Note: the PDK is modified. The flow below ran on IHP SG13G2 with a modified .lib file, in which the cells' delays, pin capacitances and power were randomly rescaled. The results are therefore not those of the original IHP SG13G2. The other PDK files (.lef, .gds, wire RC) are unchanged.

## config.mk

```make
export PLATFORM = ihp-sg13g2
export DESIGN_NAME = hssaer_tx_feeder_flat
export DESIGN_NICKNAME = d
export VERILOG_FILES = /design/src/rtl/hssaer_tx_feeder_if.sv /design/src/rtl/hssaer_tx_feeder.sv /design/src/flat_wrapper.sv
export SDC_FILE = /design/constraint.sdc
export NUM_CORES = 1
export LEC_CHECK = 0
export CORE_UTILIZATION = 35
export DETAILED_ROUTE_END_ITERATION = 16
export DONT_BUFFER_PORTS = 1
export LIB_FILES = /design/modified/sg13g2_stdcell_typ_1p20V_25C.lib
export PLACE_DENSITY = 0.46
export SLEW_MARGIN = 5
export SYNTH_ARGS = -nofsm -noshare
export SYNTH_HDL_FRONTEND = slang
export SYNTH_SLANG_ARGS = --single-unit
export TNS_END_PERCENT = 100
```

## constraint.sdc

```tcl
create_clock -name clk -period 3.3 [get_ports clk]
set_input_delay 0.495 -clock clk [delete_from_list [all_inputs] [get_ports clk]]
set_output_delay 0.495 -clock clk [all_outputs]
set_load 0.01 [all_outputs]
```

## src/rtl/hssaer_tx_feeder_if.sv

```systemverilog
// rtl/hssaer_tx_feeder_if.sv - upstream event stream plus transmitter ae/src_rdy/dst_rdy handshake
interface hssaer_tx_feeder_if #(
    parameter int int_dsize = 24
) ();
    logic [int_dsize-1:0] in_data;
    logic                 in_valid;
    logic                 in_ready;
    logic [int_dsize-1:0] ae;
    logic                 src_rdy;
    logic                 dst_rdy;

    modport master (
        output in_data, in_valid, dst_rdy,
        input  in_ready, ae, src_rdy
    );

    modport slave (
        input  in_data, in_valid, dst_rdy,
        output in_ready, ae, src_rdy
    );
endinterface

```

## src/rtl/hssaer_tx_feeder.sv

```systemverilog
// rtl/hssaer_tx_feeder.sv - mask/match filter, event FIFO, output register and keep-alive for the HSSAER TX wrapper
module hssaer_tx_feeder #(
    parameter int int_dsize   = 24,
    parameter int fifo_awidth = 2,
    parameter int ka_width    = 16
) (
    input  logic                 clk,
    input  logic                 nrst,
    input  logic                 cfg_en,
    input  logic [int_dsize-1:0] cfg_mask,
    input  logic [int_dsize-1:0] cfg_match,
    input  logic [ka_width-1:0]  cfg_ka_period,
    input  logic                 run,
    output logic                 keep_alive,
    output logic [15:0]          sent_cnt,
    output logic [15:0]          drop_cnt,
    hssaer_tx_feeder_if.slave    bus
);
    localparam int depth = 1 << fifo_awidth;
    localparam logic [fifo_awidth:0] depth_c = (fifo_awidth + 1)'(depth);

    typedef enum logic {
        IDLE,
        PRESENT
    } state_t;

    logic [int_dsize-1:0]   mem [depth];
    logic [fifo_awidth-1:0] wr_ptr;
    logic [fifo_awidth-1:0] rd_ptr;
    logic [fifo_awidth:0]   count;
    logic                   nrst_q;
    state_t                 state;
    logic [int_dsize-1:0]   ae_q;
    logic                   src_rdy_q;
    logic [ka_width-1:0]    ka_cnt;

    logic full;
    logic empty;
    logic in_fire;
    logic pass;
    logic wr_en;
    logic drop_en;
    logic xfer;
    logic rd_en;
    logic ka_clr;
    logic ka_hit;

    // nrst_q keeps in_ready low through reset and for the release edge itself
    assign full     = (count == depth_c);
    assign empty    = (count == '0);
    assign bus.in_ready = nrst_q & cfg_en & ~full;
    assign in_fire  = bus.in_valid & bus.in_ready;
    assign pass     = ((bus.in_data & cfg_mask) == cfg_match);
    assign wr_en    = in_fire & pass;
    assign drop_en  = in_fire & ~pass;
    assign xfer     = src_rdy_q & bus.dst_rdy;
    assign rd_en    = ~empty & run & ((state == IDLE) | xfer);
    assign ka_clr   = xfer | src_rdy_q | rd_en | ~run | (cfg_ka_period == '0);
    assign ka_hit   = (ka_cnt == cfg_ka_period - ka_width'(1));

    assign bus.ae      = ae_q;
    assign bus.src_rdy = src_rdy_q;

    always_ff @(posedge clk) begin
        if (wr_en) begin
            mem[wr_ptr] <= bus.in_data;
        end
    end

    always_ff @(posedge clk) begin
        if (!nrst) begin
            nrst_q     <= 1'b0;
            wr_ptr     <= '0;
            rd_ptr     <= '0;
            count      <= '0;
            state      <= IDLE;
            ae_q       <= '0;
            src_rdy_q  <= 1'b0;
            ka_cnt     <= '0;
            keep_alive <= 1'b0;
            sent_cnt   <= '0;
            drop_cnt   <= '0;
        end else begin
            nrst_q <= 1'b1;

            if (wr_en) begin
                wr_ptr <= wr_ptr + fifo_awidth'(1);
            end
            if (rd_en) begin
                rd_ptr <= rd_ptr + fifo_awidth'(1);
            end
            case ({wr_en, rd_en})
                2'b10:   count <= count + (fifo_awidth + 1)'(1);
                2'b01:   count <= count - (fifo_awidth + 1)'(1);
                default: count <= count;
            endcase

            // once presented, ae/src_rdy only move on a completed transfer
            case (state)
                IDLE: begin
                    if (rd_en) begin
                        ae_q      <= mem[rd_ptr];
                        src_rdy_q <= 1'b1;
                        state     <= PRESENT;
                    end
                end
                PRESENT: begin
                    if (xfer) begin
                        if (rd_en) begin
                            ae_q <= mem[rd_ptr];
                        end else begin
                            src_rdy_q <= 1'b0;
                            state     <= IDLE;
                        end
                    end
                end
                default: state <= IDLE;
            endcase

            if (xfer && sent_cnt != 16'hFFFF) begin
                sent_cnt <= sent_cnt + 16'd1;
            end
            if (drop_en && drop_cnt != 16'hFFFF) begin
                drop_cnt <= drop_cnt + 16'd1;
            end

            // a load edge also clears, so a pulse can never coincide with src_rdy rising
            if (ka_clr) begin
                ka_cnt     <= '0;
                keep_alive <= 1'b0;
            end else if (ka_hit) begin
                ka_cnt     <= '0;
                keep_alive <= 1'b1;
            end else begin
                ka_cnt     <= ka_cnt + ka_width'(1);
                keep_alive <= 1'b0;
            end
        end
    end
endmodule

```

## src/flat_wrapper.sv

```systemverilog
// flat-port wrapper written by rule: the top's interface ports become plain ports
module hssaer_tx_feeder_flat 
#(
    parameter int int_dsize   = 24,
    parameter int fifo_awidth = 2,
    parameter int ka_width    = 16
)
  (clk, nrst, cfg_en, cfg_mask, cfg_match, cfg_ka_period, run, keep_alive, sent_cnt, drop_cnt, bus_in_data, bus_in_valid, bus_dst_rdy, bus_in_ready, bus_ae, bus_src_rdy);
  hssaer_tx_feeder_if #(.int_dsize(int_dsize)) bus_i ();
  input  logic clk;
  input  logic nrst;
  input  logic cfg_en;
  input  logic [int_dsize-1:0] cfg_mask;
  input  logic [int_dsize-1:0] cfg_match;
  input  logic [ka_width-1:0] cfg_ka_period;
  input  logic run;
  output logic keep_alive;
  output logic [15:0] sent_cnt;
  output logic [15:0] drop_cnt;
  input wire logic [$bits(bus_i.in_data)-1:0] bus_in_data;
  input wire logic [$bits(bus_i.in_valid)-1:0] bus_in_valid;
  input wire logic [$bits(bus_i.dst_rdy)-1:0] bus_dst_rdy;
  output wire logic [$bits(bus_i.in_ready)-1:0] bus_in_ready;
  output wire logic [$bits(bus_i.ae)-1:0] bus_ae;
  output wire logic [$bits(bus_i.src_rdy)-1:0] bus_src_rdy;
  assign bus_i.in_data = bus_in_data;
  assign bus_i.in_valid = bus_in_valid;
  assign bus_i.dst_rdy = bus_dst_rdy;
  assign bus_in_ready = bus_i.in_ready;
  assign bus_ae = bus_i.ae;
  assign bus_src_rdy = bus_i.src_rdy;
  hssaer_tx_feeder #(.int_dsize(int_dsize), .fifo_awidth(fifo_awidth), .ka_width(ka_width)) u_core (.clk(clk), .nrst(nrst), .cfg_en(cfg_en), .cfg_mask(cfg_mask), .cfg_match(cfg_match), .cfg_ka_period(cfg_ka_period), .run(run), .keep_alive(keep_alive), .sent_cnt(sent_cnt), .drop_cnt(drop_cnt), .bus(bus_i));
endmodule
```

## ihp-sg13g2_excerpts/config.mk

```make
# Excerpt of ihp-sg13g2/config.mk
# A value set with ?= is a default, which the design's own settings replace.
export DONT_USE_CELLS += \
sg13g2_lgcp_1 \
sg13g2_sighold \
sg13g2_slgcp_1 \
sg13g2_dfrbp_2
export MIN_ROUTING_LAYER    ?= Metal2
export MAX_ROUTING_LAYER    ?= Metal5
```

## ihp-sg13g2_excerpts/tech.lef

```lef
# Excerpt of ihp-sg13g2/lef/sg13g2_tech.lef
LAYER Metal1
  TYPE ROUTING ;
  DIRECTION HORIZONTAL ;
  PITCH 0.42 ;
  WIDTH 0.16 ;
END Metal1
LAYER Metal2
  TYPE ROUTING ;
  DIRECTION VERTICAL ;
  PITCH 0.48 ;
  WIDTH 0.20 ;
END Metal2
LAYER Metal3
  TYPE ROUTING ;
  DIRECTION HORIZONTAL ;
  PITCH 0.42 ;
  WIDTH 0.20 ;
END Metal3
LAYER Metal4
  TYPE ROUTING ;
  DIRECTION VERTICAL ;
  PITCH 0.48 ;
  WIDTH 0.20 ;
END Metal4
LAYER Metal5
  TYPE ROUTING ;
  DIRECTION HORIZONTAL ;
  PITCH 0.42 ;
  WIDTH 0.20 ;
END Metal5
# Excerpt of ihp-sg13g2/lef/sg13g2_stdcell.lef
SITE CoreSite
  CLASS CORE ;
  SIZE 0.48 BY 3.78 ;
END CoreSite
```

## ihp-sg13g2_excerpts/setRC.tcl

```tcl
# Excerpt of ihp-sg13g2/setRC.tcl
# Resistance in kohm and capacitance in pF, per um of wire. Final timing uses extracted values instead.
set_layer_rc -layer Metal2 -resistance 2.53519E-03 -capacitance 1.69121E-04
set_layer_rc -layer Metal3 -resistance 1.54329E-03 -capacitance 1.82832E-04
set_layer_rc -layer Metal4 -resistance 6.31424E-04 -capacitance 1.66454E-04
set_layer_rc -layer Metal5 -resistance 6.84051E-04 -capacitance 8.57431E-05
set_wire_rc -signal -resistance 2.07259E-03 -capacitance 1.73072E-04
set_wire_rc -clock -resistance 2.48603E-03 -capacitance 1.44812E-04
```

## ihp-sg13g2_excerpts/modified/cells.lib

```liberty
/* modified .lib (not the original values) */
/* An excerpt, not the whole library; the values are the modified ones that the flow read. Cells:
   for some kinds of gate, the type with the most total area after synthesis (run 1). It also covers
   part of the worst setup path after synthesis (run 1). Some of that path's arcs have their delay
   table, with only the index points near the path's slews and loads. Of an arc's conditions, only
   those that set its delay on the path are kept. The other tables are samples, cut to their first
   index points. Other cells, attributes and tables are omitted. */
/* /design/modified/sg13g2_stdcell_typ_1p20V_25C.lib (modified) */
library (sg13g2_stdcell_typ_1p20V_25C) {
  delay_model : table_lookup;
  capacitive_load_unit (1,pf);
  leakage_power_unit : "1pW";
  time_unit : "1ns";
  voltage_unit : "1V";
  nom_voltage : 1.2;
  power_lut_template (POWER_7x7ds1) {
    variable_1 : input_transition_time;
    variable_2 : total_output_net_capacitance;
  }
  lu_table_template (TIMING_DELAY_7x7ds1) {
    variable_1 : input_net_transition;
    variable_2 : total_output_net_capacitance;
  }
  power_lut_template (passive_POWER_7x1ds1) {
    variable_1 : input_transition_time;
  }
  cell (sg13g2_a21oi_1) {
    area : 9.072;
    cell_leakage_power : 65.2519;
    pin (Y) {
      direction : "output";
      function : "!((A1*A2)+B1)";
    }
    pin (A1) {
      direction : "input";
      capacitance : 0.0037674;
    }
    pin (A2) {
      direction : "input";
      capacitance : 0.00381186;
    }
    pin (B1) {
      direction : "input";
      capacitance : 0.00359786;
    }
  }
  cell (sg13g2_a221oi_1) {
    area : 14.5152;
    pin (Y) {
      direction : "output";
      function : "!((A1*A2)+(B1*B2)+C1)";
      timing () {
        related_pin : "A1";
        timing_sense : negative_unate;
        timing_type : combinational;
        when : "(A2 * B1 * !B2 * !C1)";
        cell_rise (TIMING_DELAY_7x7ds1) {
          index_1 ("0.0966, 0.174");
          index_2 ("0.001, 0.0234");
          values ( \
            "0.212165, 0.530346", \
            "0.243053, 0.566382" \
          );
        }
      }
    }
    pin (A1) {
      direction : "input";
      capacitance : 0.00370819;
    }
    pin (A2) {
      direction : "input";
      capacitance : 0.00375309;
    }
    pin (B1) {
      direction : "input";
      capacitance : 0.00365566;
    }
    pin (B2) {
      direction : "input";
      capacitance : 0.00377574;
    }
    pin (C1) {
      direction : "input";
      capacitance : 0.00356988;
    }
  }
  cell (sg13g2_and2_1) {
    area : 9.072;
    cell_leakage_power : 74.3094;
    pin (X) {
      direction : "output";
      function : "(A*B)";
      timing () {
        related_pin : "A";
        timing_sense : positive_unate;
        timing_type : combinational;
        cell_rise (TIMING_DELAY_7x7ds1) {
          index_1 ("0.0186, 0.0966, 0.174");
          index_2 ("0.001, 0.0234");
          values ( \
            "0.0742532, 0.151292", \
            "0.110306, 0.188434", \
            "0.133964, 0.213018" \
          );
        }
      }
    }
    pin (A) {
      direction : "input";
      capacitance : 0.00391554;
    }
    pin (B) {
      direction : "input";
      capacitance : 0.00390562;
    }
  }
  cell (sg13g2_buf_1) {
    area : 7.2576;
    cell_leakage_power : 63.9839;
    pin (X) {
      direction : "output";
      function : "A";
    }
    pin (A) {
      direction : "input";
      capacitance : 0.00321401;
    }
  }
  cell (sg13g2_buf_4) {
    area : 14.5152;
    pin (X) {
      direction : "output";
      function : "A";
      timing () {
        related_pin : "A";
        timing_sense : positive_unate;
        timing_type : combinational;
        cell_fall (TIMING_DELAY_7x7ds1) {
          index_1 ("0.0186, 0.0966");
          index_2 ("0.001, 0.0936");
          values ( \
            "0.0749335, 0.151975", \
            "0.119814, 0.198066" \
          );
        }
      }
    }
    pin (A) {
      direction : "input";
      capacitance : 0.00525705;
    }
  }
  cell (sg13g2_dfrbpq_1) {
    area : 48.9888;
    cell_leakage_power : 245.048;
    pin (Q) {
      direction : "output";
      function : "IQ";
      timing () {
        related_pin : "CLK";
        timing_sense : non_unate;
        timing_type : rising_edge;
        cell_rise (TIMING_DELAY_7x7ds1) {
          index_1 ("0.0186, 0.0966, 0.174");
          index_2 ("0.001, 0.0234, 0.039");
          values ( \
            "0.148496, 0.210478, 0.251628", \
            "0.184189, 0.246717, 0.287977", \
            "0.208574, 0.270987, 0.312237" \
          );
        }
      }
    }
    pin (CLK) {
      direction : "input";
      capacitance : 0.00382216;
      internal_power () {
        rise_power (passive_POWER_7x1ds1) {
          index_1 ("0.0186, 0.0966, 0.174");
          values ( \
            "0.00651761, 0.00628969, 0.00630527" \
          );
        }
      }
    }
    pin (D) {
      direction : "input";
      capacitance : 0.00195908;
    }
    pin (RESET_B) {
      direction : "input";
      capacitance : 0.00701959;
    }
    ff (IQ,IQN) {
      clear : "RESET_B'";
      clocked_on : "CLK";
      next_state : "D";
    }
  }
  cell (sg13g2_inv_1) {
    area : 5.4432;
    cell_leakage_power : 32.7617;
    pin (Y) {
      direction : "output";
      function : "!(A)";
      timing () {
        related_pin : "A";
        timing_sense : negative_unate;
        timing_type : combinational;
        cell_rise (TIMING_DELAY_7x7ds1) {
          index_1 ("0.0186, 0.0966");
          index_2 ("0.001, 0.0234, 0.039");
          values ( \
            "0.0265285, 0.109517, 0.165297", \
            "0.0513851, 0.164319, 0.222321" \
          );
        }
      }
    }
    pin (A) {
      direction : "input";
      capacitance : 0.00392841;
    }
  }
  cell (sg13g2_mux2_1) {
    area : 18.144;
    cell_leakage_power : 110.853;
    pin (X) {
      direction : "output";
      function : "(!S*A0)+(S*A1)";
      timing () {
        related_pin : "A0";
        timing_sense : positive_unate;
        timing_type : combinational;
        cell_rise (TIMING_DELAY_7x7ds1) {
          index_1 ("0.0186, 0.0966, 0.174");
          index_2 ("0.001, 0.0234");
          values ( \
            "0.0738744, 0.139909", \
            "0.107082, 0.173428", \
            "0.12968, 0.196861" \
          );
        }
      }
      internal_power () {
        related_pin : "S";
        rise_power (POWER_7x7ds1) {
          index_1 ("0.0186, 0.0966");
          index_2 ("0.001, 0.0234, 0.039");
          values ( \
            "0.00816909, 0.00851163, 0.00853638", \
            "0.00808689, 0.00841206, 0.00846462" \
          );
        }
      }
    }
    pin (A0) {
      direction : "input";
      capacitance : 0.00300299;
    }
    pin (A1) {
      direction : "input";
      capacitance : 0.00311538;
    }
    pin (S) {
      direction : "input";
      capacitance : 0.00545433;
    }
  }
  cell (sg13g2_nand2_1) {
    area : 7.2576;
    cell_leakage_power : 38.9979;
    pin (Y) {
      direction : "output";
      function : "!(A*B)";
      internal_power () {
        related_pin : "B";
        rise_power (POWER_7x7ds1) {
          index_1 ("0.0186, 0.0966, 0.174");
          index_2 ("0.001, 0.0234, 0.039");
          values ( \
            "0.00147698, 0.00158869, 0.00157", \
            "0.00136147, 0.00148561, 0.00148955", \
            "0.00144956, 0.00143892, 0.00146702" \
          );
        }
      }
    }
    pin (A) {
      direction : "input";
      capacitance : 0.00300137;
    }
    pin (B) {
      direction : "input";
      capacitance : 0.00309724;
    }
  }
  cell (sg13g2_nand2_2) {
    area : 10.8864;
    pin (Y) {
      direction : "output";
      function : "!(A*B)";
      timing () {
        related_pin : "A";
        timing_sense : negative_unate;
        timing_type : combinational;
        cell_fall (TIMING_DELAY_7x7ds1) {
          index_1 ("0.174, 0.3294, 0.6408");
          index_2 ("0.001, 0.0468, 0.078");
          values ( \
            "0.0894799, 0.304648, 0.410371", \
            "0.112977, 0.388377, 0.511969", \
            "0.147025, 0.513162, 0.670051" \
          );
        }
      }
    }
    pin (A) {
      direction : "input";
      capacitance : 0.00581528;
    }
    pin (B) {
      direction : "input";
      capacitance : 0.00594166;
    }
  }
  cell (sg13g2_nor2_1) {
    area : 7.2576;
    cell_leakage_power : 48.9249;
    pin (Y) {
      direction : "output";
      function : "!(A+B)";
    }
    pin (A) {
      direction : "input";
      capacitance : 0.00370963;
    }
    pin (B) {
      direction : "input";
      capacitance : 0.00356125;
    }
  }
  cell (sg13g2_nor2_2) {
    area : 10.8864;
    pin (Y) {
      direction : "output";
      function : "!(A+B)";
      timing () {
        related_pin : "A";
        timing_sense : negative_unate;
        timing_type : combinational;
        cell_rise (TIMING_DELAY_7x7ds1) {
          index_1 ("0.0186, 0.0966");
          index_2 ("0.001, 0.0234, 0.039");
          values ( \
            "0.0559403, 0.150808, 0.215215", \
            "0.0890739, 0.194395, 0.259932" \
          );
        }
      }
    }
    pin (A) {
      direction : "input";
      capacitance : 0.00708005;
    }
    pin (B) {
      direction : "input";
      capacitance : 0.00683727;
    }
  }
  cell (sg13g2_o21ai_1) {
    area : 9.072;
    cell_leakage_power : 74.7176;
    pin (Y) {
      direction : "output";
      function : "!((A1+A2)*B1)";
      timing () {
        related_pin : "A1";
        timing_sense : negative_unate;
        timing_type : combinational;
        cell_rise (TIMING_DELAY_7x7ds1) {
          index_1 ("0.0186, 0.0966");
          index_2 ("0.001, 0.0234, 0.039");
          values ( \
            "0.0895676, 0.29966, 0.443519", \
            "0.127767, 0.343083, 0.48732" \
          );
        }
      }
    }
    pin (A1) {
      direction : "input";
      capacitance : 0.00350641;
    }
    pin (A2) {
      direction : "input";
      capacitance : 0.00347422;
    }
    pin (B1) {
      direction : "input";
      capacitance : 0.00333802;
    }
  }
  cell (sg13g2_or3_1) {
    area : 12.7008;
    cell_leakage_power : 90.223;
    pin (X) {
      direction : "output";
      function : "(A+B+C)";
      timing () {
        related_pin : "A";
        timing_sense : positive_unate;
        timing_type : combinational;
        cell_rise (TIMING_DELAY_7x7ds1) {
          index_1 ("0.0186, 0.0966");
          index_2 ("0.001, 0.0234");
          values ( \
            "0.075531, 0.15467", \
            "0.123367, 0.202968" \
          );
        }
      }
    }
    pin (A) {
      direction : "input";
      capacitance : 0.00350221;
    }
    pin (B) {
      direction : "input";
      capacitance : 0.0034123;
    }
    pin (C) {
      direction : "input";
      capacitance : 0.00324416;
    }
  }
  cell (sg13g2_tiehi) {
    area : 7.2576;
    cell_leakage_power : 23.8071;
    pin (L_HI) {
      direction : "output";
      function : "1";
    }
  }
  cell (sg13g2_xor2_1) {
    area : 14.5152;
    cell_leakage_power : 116.435;
    pin (X) {
      direction : "output";
      function : "(A^B)";
      timing () {
        related_pin : "B";
        timing_sense : positive_unate;
        timing_type : combinational;
        when : "!A";
        cell_fall (TIMING_DELAY_7x7ds1) {
          index_1 ("0.174, 0.3294");
          index_2 ("0.001, 0.0234, 0.039");
          values ( \
            "0.182803, 0.27038, 0.319587", \
            "0.224087, 0.315938, 0.365238" \
          );
        }
      }
    }
    pin (A) {
      direction : "input";
      capacitance : 0.00586018;
    }
    pin (B) {
      direction : "input";
      capacitance : 0.00523832;
    }
  }
}
```

(results with the modified .lib)
## Yosys cells after proc, flatten, opt, wreduce, memory -nomap -nowiden

Memory sizes are Yosys's and may differ from the RTL's. A register that Yosys moved wholly into a read port is not among the register bits.
Index checks and enable logic that the tools add are counted.

| cells by class | value |
|---|---|
| add/subtract/negate cells | 8 |
| eq/ne operators | 10 |
| mux-type cells | 17 |
| bitwise gates (word level) | 20 |
| reductions and logical operators | 8 |

Operator list:

| kind | number |
|---|---|
| adder 16 x 1 -> 16 bit (second input constant) | 3 |
| 2-to-1 mux 24 bit | 2 |
| case mux 24 bit (2 select lines) | 1 |
| inequality test 16 bit (second input constant) | 2 |
| bitwise AND 24 bit | 1 |
| equality test 24 bit | 1 |
| equality test 16 bit | 1 |
| logical NOT 16 bit | 1 |
| subtractor 16 x 1 -> 16 bit (second input constant) | 1 |
| 2-to-1 mux 1 bit | 9 |
| bitwise AND 1 bit | 8 |
| inverter 1 bit | 6 |
| case mux 3 bit (2 select lines) | 1 |
| bitwise OR 1 bit | 5 |
| adder 2 x 1 -> 2 bit (second input constant) | 2 |
| 2-to-1 mux 2 bit | 2 |
| inequality test 2 bit (second input constant) | 2 |
| case mux 1 bit (2 select lines) | 2 |
| adder 3 x 1 -> 3 bit (second input constant) | 1 |
| equality test 3 bit (second input constant) | 1 |
| logical NOT 3 bit | 1 |
| AND reduction 3 bit | 1 |
| OR reduction 3 bit | 1 |
| subtractor 3 x 1 -> 3 bit (second input constant) | 1 |
| other kinds (6) | 7 |

| storage, ports and cells | value |
|---|---|
| register bits | 83 |
| memory bits (writable) | 96 |
| output and inout port bits | 59 |
| word-level logic and storage cells | 75 |
| memories kept | 1 |

Memories:

| memory | depth | width | read ports | clocked after memory_dff | wr ports | line | RTL |
|---|---|---|---|---|---|---|---|
| u_core.mem | 4 | 24 | 1 | 1 | 1 | hssaer_tx_feeder.sv:27 | `logic [int_dsize-1:0] mem [depth];` |

## Logic depth before layout (Yosys ltp)

Gate-level depths: netlist (run 1).

| depth | value |
|---|---|
| depth after elaboration | 8 |
| gate-level depth with buffers | 9 |
| depth with buffers taken out | 7 |

## Worst setup path before layout (run 1)

No wires, ideal clock.

| path | value |
|---|---|
| path kind | input port to flip-flop |
| from | input cfg_ka_period[0] |
| to | register u_core.ka_cnt[14] |
| arrival time | 2.357 ns |
| setup slack | 0.821 ns |
| cell stages on the path | 9 |
| buffers on the path | 2 |
| path through | nor4_2 nand2_2 xor2_1 a221oi_1 nor4_1 a21o_1 buf_4 buf_16 nor2_2 |

| on the way | value |
|---|---|
| word-level cells in the longest chain between the ends | 3 |
| elaborated cells on any way between the ends | 5 |
| those cells by class | add/sub: 1; eq/ne: 1; bitwise: 1; reduce/logical: 2 |

Ends and longest elaborated chain:

| element | line | RTL |
|---|---|---|
| start: declaration | flat_wrapper.sv:15 | `input logic [ka_width-1:0] cfg_ka_period;` |
| subtractor 16 x 1 -> 16 bit / logical NOT 16 bit (equally long branches) | hssaer_tx_feeder.sv:59, hssaer_tx_feeder.sv:58 |  |
| equality test 16 bit / bitwise OR 1 bit (equally long branches) | hssaer_tx_feeder.sv:59, hssaer_tx_feeder.sv:58 |  |
| OR reduction 3 bit (no source line) * | -- |  |
| end signal: assignment | hssaer_tx_feeder.sv:135 | `ka_cnt <= ka_cnt + ka_width'(1);` |
| end: declaration | hssaer_tx_feeder.sv:35 | `logic [ka_width-1:0] ka_cnt;` |

Mark *: on every way between the ends. The rest lies on a longest branch, timed or not.
A chain may end at the register's enable or synchronous reset.

## Worst setup path after layout (run 1)

| path | value |
|---|---|
| from | register u_core.drop_cnt[0] |
| to | register u_core.drop_cnt[3] |

| on the way | value |
|---|---|
| word-level cells in the longest chain between the ends | 2 |
| elaborated cells on any way between the ends | 3 |
| those cells by class | add/sub: 1; eq/ne: 1; reduce/logical: 1 |

Ends and longest elaborated chain:

| element | line | RTL |
|---|---|---|
| start: declaration | hssaer_tx_feeder.sv:16 | `output logic [15:0] drop_cnt,` |
| start signal: assignment | hssaer_tx_feeder.sv:124 | `drop_cnt <= drop_cnt + 16'd1;` |
| parallel branches: the longest is 2 deep, another holds adder 16 x 1 -> 16 bit | -- |  |

Parallel ways; which one is timed is not known.

## Cells and area after synthesis (run 1), for the excerpt's cell types

Instances and area:

| cell type | number | total area (µm²) |
|---|---|---|
| dfrbpq_1 | 181 | 8,867.0 |
| mux2_1 | 114 | 2,068.4 |
| nand2_1 | 95 | 689.5 |
| xor2_1 | 42 | 609.6 |
| nor2_1 | 59 | 428.2 |
| a21oi_1 | 36 | 326.6 |
| buf_1 | 36 | 261.3 |
| and2_1 | 24 | 217.7 |
| nor2_2 | 10 | 108.9 |
| inv_1 | 17 | 92.5 |
| a221oi_1 | 4 | 58.1 |
| o21ai_1 | 6 | 54.4 |
| or3_1 | 3 | 38.1 |
| buf_4 | 1 | 14.5 |
| nand2_2 | 1 | 10.9 |
| tiehi | 1 | 7.3 |
| other types (17) | 162 | 2,550.9 |
| all cells | 792 | 16,403.8 |

## Cell delays on the worst setup path before layout (run 1)

No wires, ideal clock.

| launch | value |
|---|---|
| path kind | input port to flip-flop |
| arrival at the input port | 0.4950 ns |

Arcs:

| cell type | timing arc | edge in and out | input transition (ns) | load (pF) | arc delay (ns) | output arrival (ns) |
|---|---|---|---|---|---|---|
| nor4_2 | A -> Y | fall -> rise | 0.0000 | 0.0238 | 0.3438 | 0.8388 |
| nand2_2 | A -> Y | rise -> fall | 0.3644 | 0.0312 | 0.3054 | 1.1441 |
| xor2_1 | B -> X | fall -> fall | 0.2386 | 0.0037 | 0.2109 | 1.3550 |
| a221oi_1 | A1 -> Y | fall -> rise | 0.1092 | 0.0073 | 0.3073 | 1.6624 |
| nor4_1 | B -> Y | rise -> fall | 0.2535 | 0.0034 | 0.1521 | 1.8145 |
| a21o_1 | A2 -> X | fall -> fall | 0.1011 | 0.0050 | 0.2274 | 2.0418 |
| buf_4 | A -> X | fall -> fall | 0.0539 | 0.0463 | 0.1332 | 2.1750 |
| buf_16 | A -> X | fall -> fall | 0.0601 | 0.0704 | 0.1144 | 2.2894 |
| nor2_2 | A -> Y | fall -> rise | 0.0363 | 0.0020 | 0.0676 | 2.3570 |

| at the end point | value |
|---|---|
| arrival time | 2.3570 ns |
| required time | 3.1776 ns |
| setup slack | 0.8206 ns |

(results with the modified .lib)
==> results.tsv, run 1 <==
stage	metric	value	unit
run_status	status	finished, violations left	
run_status	violations	fanout limit	
cells_and_area	nets	1130	
sta	fin_crit_sh	76.7	%
worst_setup_path	crit_end	u_core.drop_cnt[3]$_SDFFE_PN0P_	
sta	slew_violations	0	
synth	synth-seq-cells	181	
worst_setup_path	cp_common_cell	and2_1	
clocking	root_buffer	buf_8	
worst_setup_path	reg2reg_from	u_core.drop_cnt[0]$_SDFFE_PN0P_	
detailed_routing	wl_metal4	137	um
clocking	clock_latency	0.54	ns
sta	drv_fanout	1	
run	maxCapViolations	0	
grt	grt_usage	6.63	%
sta	fin_crit	2.53	ns
floorplan	rows	56	
floorplan	die_h	251	um
detailed_routing	routedLengthmetal2	16500	um
sta	setup_viol	0	
placement	place.gp.congestion	0.522	
worst_setup_path	critPathTopFamily	simple AND/OR/NAND/NOR gates	
synth	avgSynthCellArea	20.7	um^2
cells_and_area	drive_gt1_share	6.22	%
worst_setup_path	startpoint_type	flop	
detailed_routing	ant_nets	0	
cells_and_area	areaGrowthSynthToFinish	17.9	%
worst_setup_path	cp.required	3.70	ns
worst_setup_path	cpPeakStageDelay	0.48	ns
synth	synth_seq_area_share	54.1	%
detailed_routing	drtPass1Iterations	4	
sta	final.setup_skew	0.00640	ns
clocking	postCtsHoldBufs	1	
detailed_routing	drt-initial-drc-count	192	
worst_setup_path	timing.critical_path.buf_inv	1	
synth	netlist_area	16400	um^2
detailed_routing	viasPerCell	5.64	
detailed_routing	route.metal3.wl	14500	um
sta	max_freq	395	MHz
worst_setup_path	worstPathArrival	2.93	ns
worst_setup_path	r2r.worst_path.cells	8	
placement	port_buffers	0	
pwr	p_comb_share	13.6	%
worst_setup_path	crit_chain	and2_1 > and2_1 > nand4_1 > nor3_1 > a221oi_1 > buf_1 > a21o_1 > a21oi_1	
synth	synth_cells	792	
floorplan	core_area	45700	um^2
pwr	powerDensity	225	nW/um^2
detailed_routing	routed.top_layer	Metal4	
worst_setup_path	worstPathMaxFanout	7	
worst_setup_path	cp.depth	8	
floorplan	nWellTaps	0	
worst_setup_path	r2r-end	u_core.drop_cnt[3]$_SDFFE_PN0P_	
clocking	clk_path_buf_depth	3	
detailed_routing	vias	5894	
detailed_routing	wire_per_inst	29.7	um
clocking	ctsResizeCount	0	
sta	max_slew_margin	77.6	%
grt	antenna_found_initial	0	
worst_setup_path	critPathCaptureType	flop	
pwr	p_leak	0.737	uW
floorplan	ios	153	
detailed_routing	drc	0	
clocking	cts_tree	done	
grt	grt_max_degree	17	
clocking	cts_inserted_buffers	49	
sta	finalHoldViolCount	0	
worst_setup_path	crit_type	flop to flop	
floorplan	dieArea	63200	um^2
cells_and_area	diodes	0	
placement	dpl.hpwl	23900	um
grt	gr-total-overflow	0	
sta	worst_pin_slew	0.561	ns
detailed_routing	routed_wirelength	31100	um
clocking	cts_sinks	181	
grt	grt_pass1_vias	6478	
synth	ys_types	33	
floorplan	die_x	251	um
worst_setup_path	cpMaxStageDelayCell	nor3_1	
grt	grt_pass1_wl	47100	um
pwr	p_sw_share	28.8	%
worst_setup_path	crit_start	u_core.drop_cnt[0]$_SDFFE_PN0P_	
pwr	p_clk_share	44.1	%
worst_setup_path	reg2reg_slack	0.77	ns
pwr	total_power	4360	uW
pwr	p_seq_share	42.2	%
worst_hold_path	hp-class	primary input to flop	
clocking	cts_max_level	5	
clocking	postCtsSetupBuffers	0	
synth	synth_warnings	1	
sta	final.setup.tns	0	ns
floorplan	start_util	35.9	%
clocking	path_clk_slew	0.04	ns
pwr	peakVddDrop	0.00241	V
pwr	intPower	3100	uW
pwr	p_switching	1260	uW
sta	rsz0062_at_grt	no	
power by group through the flow:
stage	combinational (uW)	clock, uW	sequential [uW]
floorplan	512	0	1830
global placement	612	0	1860
detailed placement	608	0	1860
CTS	611	1980	1840
global route	654	2080	1850
finish	594	1920	1840
Yosys cell counts:
library cell  number  area, um^2
and4_1             8         116
dfrbpq_1         181        8870
mux4_1            24         914
nand2_1           95         689
tiehi              1        7.26
a221oi_1           4        58.1
nand4_1           16         174
nand3b_1           4        50.8
and3_1             7        88.9
nor4_1             6        65.3
xor2_1            42         610
nand2_2            1        10.9
o21ai_1            6        54.4
a22oi_1            4        43.4
nor2b_1            4        36.3
or2_1              2        18.1
nor2_1            59         428
nand2b_1           2        18.1
a21oi_1           36         327
or4_1              2        29.0
buf_4              1        14.5
nor4_2             2        43.5
and2_1            24         218
a21o_1            11         140
buf_1             36         261
inv_1             17        92.5
or3_1              3        38.1
nor2_2            10         109
xnor2_1           26         377
nand3_1           32         290
mux2_1           114        2070
nor3_1            11        99.8
buf_16             1        45.4
stage by stage:
step / util [%] / hold WS, ns / instance area, um^2 / std cells / setup slack, ns
after global routing: 42.3 / 0.0173 / 19300 / 1045 / 0.422
final: 42.3 / 0.0529 / 19300 / 1045 / 0.768
after global placement: 38.8 / 0.296 / 17800 / 984 / 0.355
after detailed placement: 38.8 / 0.297 / 17800 / 984 / 0.312
after CTS: 42.3 / 0.0315 / 19300 / 1045 / 0.673
after floorplan: - / 0.287 / 17700 / 972 / 0.821
flip-flops by register name, summed over array words and instances (netlist names), 2 cells and up, named ones only:
register	flops
u_core.count	3
u_core.ka_cnt	16
u_core.rd_ptr	2
u_core.drop_cnt	16
u_core.bus.ae	24
u_core.mem	96
u_core.wr_ptr	2
u_core.sent_cnt	16
cell families after synthesis:
kind of cell              share of synthesized area (%)
AOI/OAI and AO/OA                                  3.79
xor gates and xnor gates                           6.02
buffers and inverters                              2.52
DFF                                                54.1
muxes                                              18.2
other                                            0.0442
and+or+nand+nor                                    15.4
how the worst min path moves through the flow:
stage                                      startpoint  slack, ns                      endpoint  cells after the start
after detailed placement  u_core.mem[1][15]$_DFFE_PP_       0.30   u_core.mem[1][15]$_DFFE_PP_                      1
after CTS                                        nrst       0.03  u_core.count[0]$_SDFFE_PN0P_                      1
after floorplan            u_core.mem[1][0]$_DFFE_PP_       0.29    u_core.mem[1][0]$_DFFE_PP_                      1
after global placement     u_core.mem[0][2]$_DFFE_PP_       0.30    u_core.mem[0][2]$_DFFE_PP_                      1
final                                            nrst       0.05  u_core.count[0]$_SDFFE_PN0P_                      1
after global routing                             nrst       0.02  u_core.count[0]$_SDFFE_PN0P_                      1
layer usage:
metal / track usage, % / vias up
Metal1: - / 3265
Metal2: 15.8 / 2600
Metal3: 11.2 / 29
Metal4: 0 / 0
Metal5: 0 / -
area by class of cell:
| type | count | area, um^2 |
|---|---|---|
| clock inverters | 11 | 59.9 |
| repair buffers | 51 | 390 |
| tie cells | 181 | 1310 |
| multi-input cells | 555 | 7120 |
| inverters | 17 | 92.5 |
| fillers | 2735 | 26400 |
| clock buffers | 49 | 1500 |
| flip-flops and latches | 181 | 8870 |
cell usage in the layout (no fill, tap or decap), drive strengths merged, types with 6 or more instances in the layout:
| cell type | Yosys | routed |
|---|---|---|
| nand3 | 32 | 32 |
| nand4 | 16 | 16 |
| o21ai | 6 | 6 |
| tiehi | 1 | 181 |
| a21oi | 36 | 36 |
| inv | 17 | 28 |
| buf | 38 | 99 |
| mux2 | 114 | 114 |
| nor2 | 69 | 69 |
| and4 | 8 | 8 |
| nand2 | 96 | 96 |
| mux4 | 24 | 24 |
| and2 | 24 | 24 |
| xnor2 | 26 | 26 |
| dfrbpq | 181 | 181 |
| nor3 | 11 | 11 |
| xor2 | 42 | 42 |
| nor4 | 8 | 8 |
| and3 | 7 | 7 |
| a21o | 11 | 11 |
No activity file was read; power rests on OpenSTA's default activity.
==> inputs of run 2 (changes only) <==
--- a/config.mk
+++ b/config.mk
@@ -9,7 +9,7 @@
 export DETAILED_ROUTE_END_ITERATION = 16
 export DONT_BUFFER_PORTS = 1
 export LIB_FILES = /design/modified/sg13g2_stdcell_typ_1p20V_25C.lib
-export PLACE_DENSITY = 0.46
+export PLACE_DENSITY = 0.48
 export SLEW_MARGIN = 5
 export SYNTH_ARGS = -nofsm -noshare
 export SYNTH_HDL_FRONTEND = slang
==> constraint.sdc (replaced) <==
create_clock -name clk -period 2 [get_ports clk]
set_input_delay 0.3 -clock clk [delete_from_list [all_inputs] [get_ports clk]]
set_output_delay 0.3 -clock clk [all_outputs]
set_load 0.01 [all_outputs]
(results with the modified .lib)
==> run 2 against run 1 <==
  * The run still ends with fanout limit unresolved
  * Utilization increased by 2.9 points
  * Routed wire length increased by 4.1%
  * Clock-buffer cell count unchanged
  * Final cell count increased by 8.2%
  * Fmax increased by 28%
  * Setup slack got worse by 0.75 ns
  * Clock skew increased by 0.00059 ns
==> results.tsv, run 2 (synthesized netlist as in run 1, its figures left out) <==
stage	metric	value	unit	change
clocking	path_clk_slew	0.04	ns	about the same
worst_setup_path	cpMaxStageDelayCell	nor3_1		
clocking	clock_latency	0.54	ns	about the same
cells_and_area	fillers	2668		-2.4%
sta	slew_violations	0		unchanged
sta	finalHoldViolCount	0		unchanged
worst_setup_path	crit_type	flop to flop		
floorplan	core_area	45700	um^2	unchanged
worst_setup_path	cp_common_cell	and2_1		
worst_setup_path	reg2reg_slack	0.02	ns	-0.75 ns
detailed_routing	vias	6171		+4.7%
worst_setup_path	cpPeakStageDelay	0.29	ns	-0.19 ns
placement	place.gp.congestion	0.522		about the same
detailed_routing	ant_nets	0		unchanged
detailed_routing	routed_wirelength	32300	um	+4.1%
clocking	clk_path_buf_depth	3		unchanged
detailed_routing	drc	0		unchanged
sta	worst_pin_slew	0.402	ns	-0.159 ns
pwr	peakVddDrop	0.0189	V	+680%
placement	dp.cells	1035		+5.2%
run_status	status	finished, violations left		
floorplan	nWellTaps	0		unchanged
placement	dpl.hpwl	24700	um	+3.3%
grt	grt_max_degree	17		unchanged
worst_setup_path	worstPathMaxFanout	8		+1
detailed_routing	drt-initial-drc-count	193		+0.52%
worst_hold_path	hp-class	primary input to flop		
sta	max_freq	506	MHz	+28%
cells_and_area	fin_cells	1131		+8.2%
floorplan	die_h	251	um	unchanged
pwr	total_power	7330	uW	+68%
grt	grt_usage	6.85	%	+0.22 points
worst_setup_path	worstPathArrival	2.38	ns	-0.55 ns
clocking	root_buffer	buf_8		
clocking	cts_max_level	5		unchanged
sta	fin_crit_sh	98.9	%	+22 points
worst_setup_path	cp.required	2.40	ns	-1.30 ns
clocking	cts_sinks	181		unchanged
sta	setup_viol	0		unchanged
floorplan	dieArea	63200	um^2	unchanged
pwr	p_leak	0.718	uW	-2.6%
cells_and_area	regMostFlops	u_core.mem		
grt	grt_pass1_wl	48900	um	+3.8%
worst_setup_path	critPathCaptureType	flop		
sta	drv_fanout	1		unchanged
detailed_routing	wire_per_inst	28.6	um	-3.8%
cells_and_area	post-route-util	45.2	%	+2.9 points
cells_and_area	nets	1216		+7.6%
cells_and_area	final_cell_mix	181 x tiehi, 179 x dfrbpq_1, 114 x mux2_1		
clocking	cts_tree	done		
cells_and_area	areaGrowthSynthToFinish	25.9	%	
cells_and_area	diodes	0		unchanged
detailed_routing	viasPerCell	5.46		-3.3%
cells_and_area	largest_reg_flops	96		unchanged
placement	port_buffers	0		unchanged
worst_setup_path	startpoint_type	flop		
floorplan	die_x	251	um	unchanged
floorplan	ios	153		unchanged
clocking	cts_inserted_buffers	49		unchanged
sta	max_slew_margin	84.0	%	+6.3 points
grt	antenna_found_initial	0		unchanged
cells_and_area	layout_commonest_cell	tiehi		
cells_and_area	drive_gt1_share	11.2	%	+5.0 points
sta	rsz0062_at_grt	yes		
run_status	violations	fanout limit		
grt	gr-total-overflow	0		unchanged
sta	final.setup_skew	0.00699	ns	+0.000589 ns
sta	fin_crit	1.98	ns	-0.554 ns
run	maxCapViolations	0		unchanged
pwr	powerDensity	355	nW/um^2	+57%
detailed_routing	drtPass1Iterations	4		unchanged
grt	grt_pass1_vias	6813		+5.2%
floorplan	start_util	35.9	%	unchanged
floorplan	rows	56		unchanged
worst_setup_path	crit_chain	and2_1 > and2_1 > nand4_1 > nor3_1 > a221oi_1 > buf_4 > a21o_1 > a21oi_2		
-- run 2: cell count changes in the layout (fill, tap and decap cells not counted), moves of 3 or more --
cell | previous run | this run
nor3_2 | 0 | 3
buf_1 | 47 | 67
nor4_1 | 6 | 3
buf_8 | 33 | 43
buf_4 | 1 | 15
nor3_1 | 11 | 8
buf_2 | 2 | 17
nor4_2 | 2 | 5
a21oi_2 | 0 | 6
nor2_2 | 10 | 13
nor2_1 | 59 | 56
a21oi_1 | 36 | 30
dlygate4sd3_1 | 1 | 27
-- run 2: worst paths after layout --
kind | startpoint | endpoint | depth (start not counted)
setup / recovery | u_core.drop_cnt[1]$_SDFFE_PN0P_ | u_core.drop_cnt[3]$_SDFFE_PN0P_ | 8
setup reg to reg | u_core.drop_cnt[1]$_SDFFE_PN0P_ | u_core.drop_cnt[3]$_SDFFE_PN0P_ | 8
hold reg to reg | u_core.mem[2][17]$_DFFE_PP_ | u_core.mem[2][17]$_DFFE_PP_ | 1
hold / removal | bus_dst_rdy | u_core.state$_SDFF_PN0_ | 3
-- run 2: layer usage --
metal / global-route usage [%] / wire length, um
Metal4: 0 / 93
Metal3: 11.7 / 14900
Metal5: 0 / 0
Metal2: 16.1 / 17300
-- run 2: critical path: cells and delay by family, from the launching register on --
family,cells,cell delay (ns)
AOI/OAI and AO/OA,3,0.62
buffers and inverters,1,0.20
DFF,1,0.22
and+or+nand+nor,4,0.79
-- run 2: stage by stage --
step	hold slack, ns	setup slack, ns	TNS [ns]	cell area (um^2)
after floorplan	0.287	-0.276	-3.80	17800
after global routing	0.119	-0.225	-7.26	20700
final	0.129	0.0223	0	20700
after detailed placement	0.296	-0.629	-64.95	18400
after global placement	0.296	-0.645	-66.20	18400
after CTS	0.0865	-0.0271	-0.0506	20500
-- run 2: what timing repair did --
action,4_1_cts,5_1_grt
pin swaps,12,27
gates resized for setup,10,21
endpoints found under the hold margin,112,0
gates cloned,0,0
setup endpoints to repair,111,140
setup buffers,1,6
hold buffers,27,0
-- run 2: area by class of cell --
type                       count  area, um^2  area share (%)
multi-input combinational    555        7230            35.0
sequential                   181        8870            43.0
clock buffer                  49        1500            7.28
inverter                      17        92.5           0.448
clock inverter                11        59.9           0.290
timing repair buffer         137        1580            7.65
tie                          181        1310            6.36
-- run 2: report_power, final --
group	total (uW)	internal [uW]	switching [uW]
sequential	3040	2950	89.6
combinational	1120	574	547
clock	3160	1670	1490
total	7330	5190	2130
==> inputs of run 3 (changes only) <==
--- a/config.mk
+++ b/config.mk
@@ -5,12 +5,13 @@
 export SDC_FILE = /design/constraint.sdc
 export NUM_CORES = 1
 export LEC_CHECK = 0
-export CORE_UTILIZATION = 35
+export CORE_MARGIN = 20
+export CORE_UTILIZATION = 56
 export DETAILED_ROUTE_END_ITERATION = 16
 export DONT_BUFFER_PORTS = 1
 export LIB_FILES = /design/modified/sg13g2_stdcell_typ_1p20V_25C.lib
-export PLACE_DENSITY = 0.48
-export SLEW_MARGIN = 5
+export PLACE_DENSITY = 0.74
+export SLEW_MARGIN = 20
 export SYNTH_ARGS = -nofsm -noshare
 export SYNTH_HDL_FRONTEND = slang
 export SYNTH_SLANG_ARGS = --single-unit
(results with the modified .lib)
==> run 3 against run 2 <==
  * The flow still finishes with violations (fanout limit)
  * Final cell count shrank 0.80%
  * Clock-buffer cell count stayed put
  * Sequential share of layout area grew 0.32 points
  * Global-route usage grew 2.4 points
  * First-iteration DRC count up 37%
  * Critical path depth unchanged
==> results.tsv, run 3 (synthesized netlist as in run 1, its figures left out) <==
stage	metric	value	unit	change
clocking	cts_tree	done		
detailed_routing	drt-initial-drc-count	264		+37%
clocking	clk_path_buf_depth	3		unchanged
sta	finalHoldViolCount	0		unchanged
run_status	status	finished, violations left		
placement	port_buffers	0		unchanged
floorplan	nWellTaps	0		unchanged
sta	final.setup_skew	0.00603	ns	-0.000954 ns
cells_and_area	areaGrowthSynthToFinish	25.0	%	
worst_hold_path	hp-class	primary input to flop		
grt	grt_usage	9.23	%	+2.4 points
pwr	total_power	7270	uW	-0.77%
sta	max_freq	506	MHz	+0.17%
worst_hold_path	min_path_cells	2		-1
sta	rsz0062_at_grt	yes		
detailed_routing	routed_wirelength	30700	um	-5.1%
sta	max_slew_margin	85.2	%	+1.2 points
worst_setup_path	critPathCaptureType	flop		
sta	worst_pin_slew	0.372	ns	-0.0302 ns
worst_setup_path	cpMaxStageDelayCell	a21o_2		
cells_and_area	regMostFlops	u_core.mem		
detailed_routing	drtPass1Iterations	4		unchanged
clocking	root_buffer	buf_8		
clocking	cts_max_level	5		unchanged
placement	place.gp.congestion	0.555		+6.3%
floorplan	ios	153		unchanged
sta	drv_fanout	1		unchanged
worst_setup_path	crit_type	flop to flop		
floorplan	core_area	28400	um^2	-38%
floorplan	dieArea	44600	um^2	-30%
worst_setup_path	r2r.worst_path.cells	8		unchanged
cells_and_area	largest_reg_flops	96		unchanged
clocking	cts_inserted_buffers	49		unchanged
clocking	path_clk_slew	0.04	ns	about the same
worst_setup_path	crit_chain	xnor2_1 > nor2b_1 > a221oi_1 > or4_1 > nor4_2 > a21o_2 > buf_2 > nor2_2		
detailed_routing	vias	6249		+1.3%
sta	fin_crit	1.97	ns	-0.00335 ns
pwr	p_leak	0.285	uW	-60%
floorplan	die_x	211	um	-16%
worst_setup_path	cp.depth	8		unchanged
worst_setup_path	critPathTopFamily	simple AND/OR/NAND/NOR gates		
worst_setup_path	cpPeakStageDelay	0.32	ns	+0.03 ns
sta	slew_violations	0		unchanged
run_status	violations	fanout limit		
pwr	peakVddDrop	0.0167	V	-12%
placement	dpl.hpwl	23900	um	-3.3%
grt	grt_max_degree	17		unchanged
placement	place_ws	-0.349	ns	+0.279 ns
detailed_routing	viasPerCell	5.57		+2.1%
worst_setup_path	worstPathArrival	2.39	ns	about the same
clocking	cts_sinks	181		unchanged
grt	grt_pass1_vias	6543		-4.0%
sta	final.setup.tns	0	ns	unchanged
clocking	clock_latency	0.54	ns	about the same
sta	fin_ws	0.0256	ns	+0.00335 ns
worst_setup_path	timing.critical_path.buf_inv	1		unchanged
worst_setup_path	cp.required	2.42	ns	+0.02 ns
sta	setup_viol	0		unchanged
grt	gr-total-overflow	0		unchanged
detailed_routing	drc	0		unchanged
cells_and_area	nets	1200		-1.3%
cells_and_area	drive_gt1_share	10.8	%	-0.47 points
sta	fin_crit_sh	98.7	%	-0.17 points
pwr	powerDensity	355	nW/um^2	about the same
worst_setup_path	worstPathMaxFanout	3		-5
floorplan	rows	44		-21%
floorplan	start_util	57.7	%	+22 points
placement	dp.cells	1024		-1.1%
cells_and_area	final_cell_mix	181 x tiehi, 178 x dfrbpq_1, 114 x mux2_1		
run	maxCapViolations	0		unchanged
cells_and_area	fin_cells	1122		-0.80%
worst_setup_path	startpoint_type	flop		
detailed_routing	wire_per_inst	27.3	um	-4.4%
grt	antenna_found_initial	2		+2
detailed_routing	ant_nets	0		unchanged
grt	grt_pass1_wl	46900	um	-4.0%
floorplan	die_h	211	um	-16%
cells_and_area	layout_commonest_cell	tiehi		
==> run 3: changes by cell type in the layout (fill, tap and decap cells not counted), sizes merged <==
cell,previous run,this run
antennanp,0,7
dlygate4sd3,27,26
buf,159,144
==> run 3: final cells by class <==
| type | count | area [um^2] |
|---|---|---|
| Clock buffer | 49 | 1500 |
| Sequential cell | 181 | 8870 |
| Tie cell | 181 | 1310 |
| Fill cell | 1224 | 7920 |
| Antenna cell | 7 | 38.1 |
| Multi-Input combinational cell | 555 | 7190 |
| Timing Repair Buffer | 121 | 1440 |
| Inverter | 17 | 92.5 |
| Clock inverter | 11 | 59.9 |
==> run 3: power breakdown <==
group / switching (uW) / internal, uW
sequential: 89.8 / 2950
clock: 1460 / 1670
combinational: 517 / 580
total: 2070 / 5200
==> run 3: path summary, 6_finish.rpt <==
check | from | endpoint | slack (ns)
min | cfg_ka_period[15] | u_core.keep_alive$_SDFF_PP0_ | 0.08
min reg2reg | u_core.mem[3][7]$_DFFE_PP_ | u_core.mem[3][7]$_DFFE_PP_ | 0.31
max reg2reg | u_core.ka_cnt[5]$_SDFF_PP0_ | u_core.ka_cnt[2]$_SDFF_PP0_ | 0.03
max | u_core.ka_cnt[5]$_SDFF_PP0_ | u_core.ka_cnt[2]$_SDFF_PP0_ | 0.03
==> run 3: through the flow <==
stage / utilization [%] / hold slack (ns) / area [um^2]
after detailed placement: 64.6 / 0.297 / 18300
after CTS: 71.6 / 0.0443 / 20300
final: 72.1 / 0.0793 / 20500
after global routing: 72.1 / 0.0619 / 20500
after global placement: 64.6 / 0.296 / 18300
after floorplan: - / 0.287 / 17800
==> run 3: timing repair <==
| item | in CTS | in global routing |
|---|---|---|
| setup endpoints to repair | 39 | 123 |
| hold endpoints to repair | 111 | 0 |
| setup buffers | 0 | 3 |
| pin swaps | 2 | 18 |
| cloned | 0 | 0 |
| gates resized for setup | 2 | 16 |
| hold buffers | 26 | 0 |
==> run 3: metal layers <==
metal | global-route usage [%] | wire (um) | vias up
Metal1 | - | - | 3404
Metal2 | 22.7 | 16400 | 2772
Metal3 | 14.9 | 13900 | 73
Metal5 | 0 | 0 | -
Metal4 | 0.188 | 401 | 0
